$ cat config.mk
export PLATFORM = ihp-sg13g2
export DESIGN_NAME = shared_reg_arbiter
export DESIGN_NICKNAME = d
export VERILOG_FILES = /design/src/rtl/shared_reg_arbiter.sv
export SDC_FILE = /design/constraint.sdc
export NUM_CORES = 1
export LEC_CHECK = 0
export ABC_CLOCK_PERIOD_IN_PS = 1000
export BUFFER_PORTS_ARGS = -buffer_cell sg13g2_buf_4
export CAP_MARGIN = 20
export CORE_AREA = 24 24 87 90
export CTS_CLUSTER_SIZE = 5
export DETAILED_ROUTE_END_ITERATION = 6
export DIE_AREA = 0 0 111 114
export MAX_ROUTING_LAYER = Metal4
export RECOVER_POWER = 50
export SLEW_MARGIN = 20
export SYNTH_ARGS = -nofsm -noshare
export SYNTH_HDL_FRONTEND = slang
export SYNTH_SLANG_ARGS = --single-unit
export TNS_END_PERCENT = 50
$ cat constraint.sdc
create_clock -name clk -period 1 [get_ports clk]
set_input_delay 0.15 -clock clk [delete_from_list [all_inputs] [get_ports clk]]
set_output_delay 0.15 -clock clk [all_outputs]
set_load 0.01 [all_outputs]
$ cat src/rtl/shared_reg_arbiter.sv
// Two-requester round-robin arbiter that owns one shared W-bit enabled register.
// The owner's strobe and data are forwarded as the register enable and D input.
// A waiting requester takes over after a bounded burst.
module shared_reg_arbiter #(
  parameter int W         = 4,
  parameter int MAX_BURST = 4
) (
  input  logic         clk,
  input  logic         reset,
  input  logic [1:0]   req,
  input  logic [1:0]   wr,
  input  logic [W-1:0] d0,
  input  logic [W-1:0] d1,
  output logic [1:0]   gnt,
  output logic         reg_en,
  output logic [W-1:0] reg_d,
  output logic [W-1:0] q
);

  localparam logic [3:0] CNT_MAX = 4'(MAX_BURST - 1);

  typedef enum logic [1:0] {
    IDLE = 2'd0,
    OWN0 = 2'd1,
    OWN1 = 2'd2
  } state_t;

  state_t         state_q;
  logic           last_q;
  logic [3:0]     cnt_q;
  logic [1:0]     gnt_q;
  logic [W-1:0]   q_q, q_d;
  logic           own_idx, oth_idx, idle_pick;

  function automatic state_t own_st(input logic i);
    return i ? OWN1 : OWN0;
  endfunction

  function automatic logic [1:0] onehot(input logic i);
    return i ? 2'b10 : 2'b01;
  endfunction

  // Register write path: only the current owner's strobe reaches the register.
  always_comb begin
    reg_en = |(gnt_q & wr);
    reg_d  = '0;
    if (gnt_q[0])      reg_d = d0;
    else if (gnt_q[1]) reg_d = d1;
    q_d = reg_en ? reg_d : q_q;
  end

  // Owner/other indices and the IDLE pick (tie goes to the one that was not last).
  always_comb begin
    own_idx   = (state_q == OWN1);
    oth_idx   = ~own_idx;
    idle_pick = (req == 2'b11) ? ~last_q : req[1];
  end

  // Arbitration FSM with registered grant, last-owner and burst counter.
  always_ff @(posedge clk or posedge reset) begin
    if (reset) begin
      state_q <= IDLE;
      gnt_q   <= 2'b00;
      last_q  <= 1'b1;
      cnt_q   <= 4'd0;
    end else begin
      case (state_q)
        IDLE: begin
          if (req != 2'b00) begin
            state_q <= own_st(idle_pick);
            gnt_q   <= onehot(idle_pick);
            cnt_q   <= 4'd0;
          end
        end
        OWN0, OWN1: begin
          if (!req[own_idx]) begin
            // Owner released: hand straight over if the other side waits.
            state_q <= req[oth_idx] ? own_st(oth_idx) : IDLE;
            gnt_q   <= req[oth_idx] ? onehot(oth_idx) : 2'b00;
            last_q  <= own_idx;
            cnt_q   <= 4'd0;
          end else if (req[oth_idx] && cnt_q == CNT_MAX) begin
            // Burst exhausted with the other side waiting: preempt.
            state_q <= own_st(oth_idx);
            gnt_q   <= onehot(oth_idx);
            last_q  <= own_idx;
            cnt_q   <= 4'd0;
          end else if (cnt_q != CNT_MAX) begin
            cnt_q <= cnt_q + 4'd1;
          end
        end
        default: begin
          state_q <= IDLE;
          gnt_q   <= 2'b00;
          cnt_q   <= 4'd0;
        end
      endcase
    end
  end

  // Shared register contents.
  always_ff @(posedge clk or posedge reset) begin
    if (reset) q_q <= '0;
    else       q_q <= q_d;
  end

  assign gnt = gnt_q;
  assign q   = q_q;

endmodule

# == After elaboration in Yosys (flattened, before gate mapping) ==
# Cells that the tools add are included.
# totals
input_bits,14
mem_bits_ro,0
n_memories,0
elab_cells,48
latch_bits,0
mem_bits_rw,0
register_bits,11
# classes
magnitude_cmp,2
n_shift,0
multipliers,0
n_reduce_logical,8
div_mod_pow,0
muxes,21
n_bitwise,3
addsub,1
eq_ne,9
# op_table
op,count
2-to-1 mux 4 bit,6
2-to-1 mux 2 bit,6
case mux 4 bit (2 select lines),1
2-to-1 mux 1 bit,7
AND reduction 2 bit,3
adder 4 x 1 -> 4 bit (second input constant),1
equality test 2 bit (second input constant),2
equality test 4 x 2 -> 1 bit (second input constant),1
less-than comparator 1 x 2 -> 1 bit (second input constant),2
!= test 4 x 2 -> 1 bit (second input constant),1
!= test 4 bit (second input constant),1
case mux 2 bit (2 select lines),1
OR reduction 2 bit,2
!= test 3 bit (second input constant),1
bitwise AND 2 bit,1
equality test 2 x 1 -> 1 bit (second input constant),1
zero test 2 bit,1
!= test 2 x 1 -> 1 bit (second input constant),1
!= test 2 bit (second input constant),1
inverter 1 bit,2
nonzero test 2 bit,1
logical AND 1 bit,1

# == Logic depth before layout (Yosys ltp) ==
# logic_depth
ltp_word,8
depth_mapped,4

# == Worst setup path before layout ==
# Ideal clock, no wire load.
# synth_path
kind,register to register
startpoint,register gnt_q[1] (netlist: gnt[1])
endpoint,register q_q[0] (netlist: q[0])
t_arrival_ps,682
n_path_buf,0
period_less_slack_ps,800
slack_ps,200
required_ps,882
stages_incl_launch_ff,4
cell_sequence,dfrbpq_1 > nor2b_2 > a21o_1 > mux2_1
# synth_between
elab_chain_len,2
# synth_lines
element,line,rtl
start: declaration,31,logic [1:0] gnt_q;
start signal: assignment,71,gnt_q <= onehot(idle_pick);
start signal: assignment,79,gnt_q <= req[oth_idx] ? onehot(oth_idx) : 2'b00;
start signal: assignment,85,gnt_q <= onehot(oth_idx);
2-to-1 mux 4 bit,48,else if (gnt_q[1]) reg_d = d1;
2-to-1 mux 4 bit,47,if (gnt_q[0]) reg_d = d0;
named net reg_d[0],16,"output logic [W-1:0] reg_d,"
end signal: assignment,104,else q_q <= q_d;
end: declaration,32,"logic [W-1:0] q_q, q_d;"
# The timed path passes the listed nets, and every way through them passes these cells.
# A chain may end at the register's enable or synchronous reset.

# == Final worst setup path ==
# layout_path
startpoint,register gnt_q[1] (netlist: gnt[1])
endpoint,output reg_d[2]
# layout_between
elab_chain_len,2
# layout_lines
element,line
2-to-1 mux 4 bit,48
2-to-1 mux 4 bit,47
end: declaration,16
# No other way between the ends.

==> out/results.md <==
| Parameter | This run |
| --- | --- |
| Type of element capturing the critical path | output port |
| Number of well taps | 0 |
| Critical Path Source Type | flip-flop |
| Clock period minus final worst setup slack | 904 ps |
| Worst-Skew Late Latency | 160 ps |
| Max Cap Violations | 0 |
| HPWL Detailed | 2.15 mm |
| Layout area overhead | 34.0% |
| Largest area contributor in the synthesized netlist | dfrbpq_1 |
| Total global routing overflow | 0 |
| Remaining number of nets flagged by the antenna check after routing | 0 |
| Kind of cell with the highest combined delay on the critical path | flip-flops |
| Sequential fraction of the synthesis area | 45.1% |
| Hold Path Class | primary input to flip-flop |
| Syn Inst Count | 72 |
| GRT Total Usage | 4.24% |
| Crit Path Class | flip-flop to output port |
| Number of CTS-inserted buffers | 3 |
| Worst-Margin Slew | 233 ps |
| Max Clock Skew | 0.831 ps |
| RePlAce Congestion | 0.707 |
| Avg Vias per Cell | 5.71 |
| Leakage power | 147 nW |
| Final Slew Violations | 0 |
| Core region area | 3800 sq um |
| Top cell type's share of synthesized area | 45.1% |
| Final Routed Wirelength | 2.62 mm |
| Number of max-fanout violations in the final report | 0 |
| Number of buffers added on ports | 24 |
| Final-layout fill cell count | 240 |
| DRC violations left | 0 |
| Synth unique cells | 23 |
| Setup Viol. Count Final | 0 |
| Wl on Metal2 | 1.03 mm |
| CP Data Required Time | 850 ps |
| Starting utilization of the core area | 31.4% |
| Min setup slack post-route | 96.3 ps |
| RSZ-0062 raised after global routing | no |
| Sinks on Clock Net | 11 |
| Setup Slack @ Placement | 136 ps |
| Power per cell area | 745 nW/um^2 |
| Signal arrival time at the worst endpoint | 750 ps |
| Die outline area | 12700 sq um |
| Warnings, synthesis | 1 |
| Final layout net count | 124 |
| Total Negative Setup Slacks | 0 ps |
| Overall power | 1.19 mW |
| Die Y | 114 um |
| Wire length on Metal4 | 15 um |
| Top achievable clock speed | 1110 MHz |
| Commonest cells in the synthesized netlist | 11 x dfrbpq_1, 7 x inv_1 |
| Leading cell type by number of instances after synthesis | dfrbpq_1 |
| Number of nets in the synthesized netlist | 86 |
| Routed vias | 622 |
| Diodes inserted | 0 |
| Predominant post-synthesis flop cell | dfrbpq_1 |
| Antenna violations before repair | 0 |
| Total standard cell area after synthesis | 1190 sq um |
| Maximum level of the CTS H-tree | 1 |
| Clock root cell | buf_2 |
| Slew margin rel. | 90.7% |
| Detailed Route Iter0 Violations | 32 |
| Yosys reg bits | 11 |
| Average footprint of a synthesized cell | 16.6 sq um |
| Horiz. Die Dim | 111 um |
| Row cnt | 16 |
| Maximum ir drop on the vdd rail | 7870 uV |
| Largest net degree at the start of global routing | 9 |
| Slowest stage cell, crit path | dfrbpq_2 |
| Routed wl Metal3 | 1.58 mm |
| Largest stage delay on the critical path | 200 ps |
| Ratio of cells with drive above 1 in the final layout | 27.5% |
| Clock transition time at the flip-flop clock pins of the worst setup and hold paths | 60 ps |
| Per-cell routed wire length | 24.1 um |
| Via count of the first global-routing pass | 652 |
| Global-route wire length before repair | 4.05 mm |
| Number of iterations in the first detailed-routing pass | 4 |
| Outcome | finished clean |
| TritonCTS clock tree | done |
| Number of ports placed on the die boundary | 25 |
| Count of buffer and inverter cells on the critical path | 1 |
| Cells along the critical path | nor2b_2 > a21o_1 > buf_4 |
| Maximum fanout along the worst path | 5 |
| Number of hold violations in the final report | 0 |
| Leading post-synthesis cells by cell area | dfrbpq_1 45%, mux2_1 9.1%, a21o_1 6.4% |
| Maximum clock insertion buffer count | 2 |
| Final critical-path share of the clock period | 90.4% |
[sequential cells by signal, indices dropped and copies added, names as in the netlist]
signal	flops
last_q	1
gnt	2
cnt_q	4
q	4
[layer usage]
layer,vias up,part of all wire (%),GRT usage [%]
Metal5,-,0,-
Metal4,0,0.57,0
Metal2,285,39,6.13
Metal1,333,-,-
Metal3,4,60,5.97
[power breakdown]
group / switching (mW) / total, mW / internal, mW
clock: 0.0904 / 0.153 / 0.0629
combinational: 0.146 / 0.312 / 0.166
sequential: 0.0281 / 0.726 / 0.698
[metrics by stage]
step	instance area [sq um]	std cells	utilization (%)	hold slack, ps
2_1_floorplan	1190	72	-	232
3_3_place_gp	1550	99	40.7	304
3_5_place_dp	1550	99	40.7	297
4_1_cts	1590	104	41.8	156
5_1_grt	1600	109	42.1	158
6_report	1600	109	42.1	166
[final timing paths]
check / depth (start not counted) / from / slack [ps] / endpoint
setup / recovery: 3 / gnt[1]$_DFFE_PP0P_ / 100 / reg_d[2]
hold / removal: 3 / req[1] / 170 / gnt[1]$_DFFE_PP0P_
setup reg to reg: 4 / cnt_q[1]$_DFFE_PP0P_ / 120 / cnt_q[1]$_DFFE_PP0P_
hold reg to reg: 2 / last_q$_DFFE_PP1P_ / 320 / last_q$_DFFE_PP1P_
max in group asynchronous: 3 / reset / 300 / cnt_q[2]$_DFFE_PP0P_
min in group asynchronous: 2 / reset / 400 / q[0]$_DFFE_PP0P_
[layout by cell type (no fill, tap or decap)]
| cell type | n |
|---|---|
| or2_1 | 1 |
| nor3_1 | 1 |
| and2_1 | 6 |
| nor2b_2 | 1 |
| dlygate4sd2_1 | 1 |
| inv_1 | 8 |
| buf_4 | 19 |
| or4_2 | 1 |
| xor2_1 | 1 |
| dfrbpq_1 | 9 |
| nor3_2 | 1 |
| o21ai_1 | 6 |
| nand2_1 | 6 |
| a21oi_1 | 2 |
| nor2b_1 | 2 |
| a221oi_1 | 3 |
| nor2_1 | 2 |
| buf_2 | 4 |
| a21o_1 | 6 |
| nand2b_1 | 1 |
| inv_2 | 1 |
| mux2_1 | 6 |
| dfrbpq_2 | 2 |
| a22oi_1 | 4 |
| or3_1 | 1 |
| buf_1 | 13 |
| nand2_2 | 1 |
[cell type report]
| cell class | count | area, sq um | share of cell area, % |
|---|---|---|---|
| multi-input combinational | 52 | 586 | 36.6 |
| sequential | 11 | 543 | 33.9 |
| timing repair buffer | 34 | 394 | 24.6 |
| inverter | 8 | 45.4 | 2.83 |
| clock buffer | 3 | 27.2 | 1.70 |
| clock inverter | 1 | 5.44 | 0.340 |
[cells by family (layout without fill, tap and decap cells)]
group	after synthesis	after routing	share of synthesized area (%)
DFF	11	11	45.1
buffers and inverters	9	46	5.78
xor gates and xnor gates	1	1	1.22
muxes	6	6	9.12
AOI/OAI and AO/OA	21	21	19.7
and+or+nand+nor	24	24	19.0
[worst register-to-register path: cells and delay by family, from the launching register on]
kind	cells	stage delay, ps
flops	1	250
simple gates	2	250
compound gates	2	260
[repair_timing]
item / CTS / global route
setup buffers: 1 / 5
endpoints found under the setup margin: 4 / 4
gates resized for setup: 1 / 2
hold buffers: 0 / 0
pin swaps: 0 / 2
(Power assumes the default switching activity.)
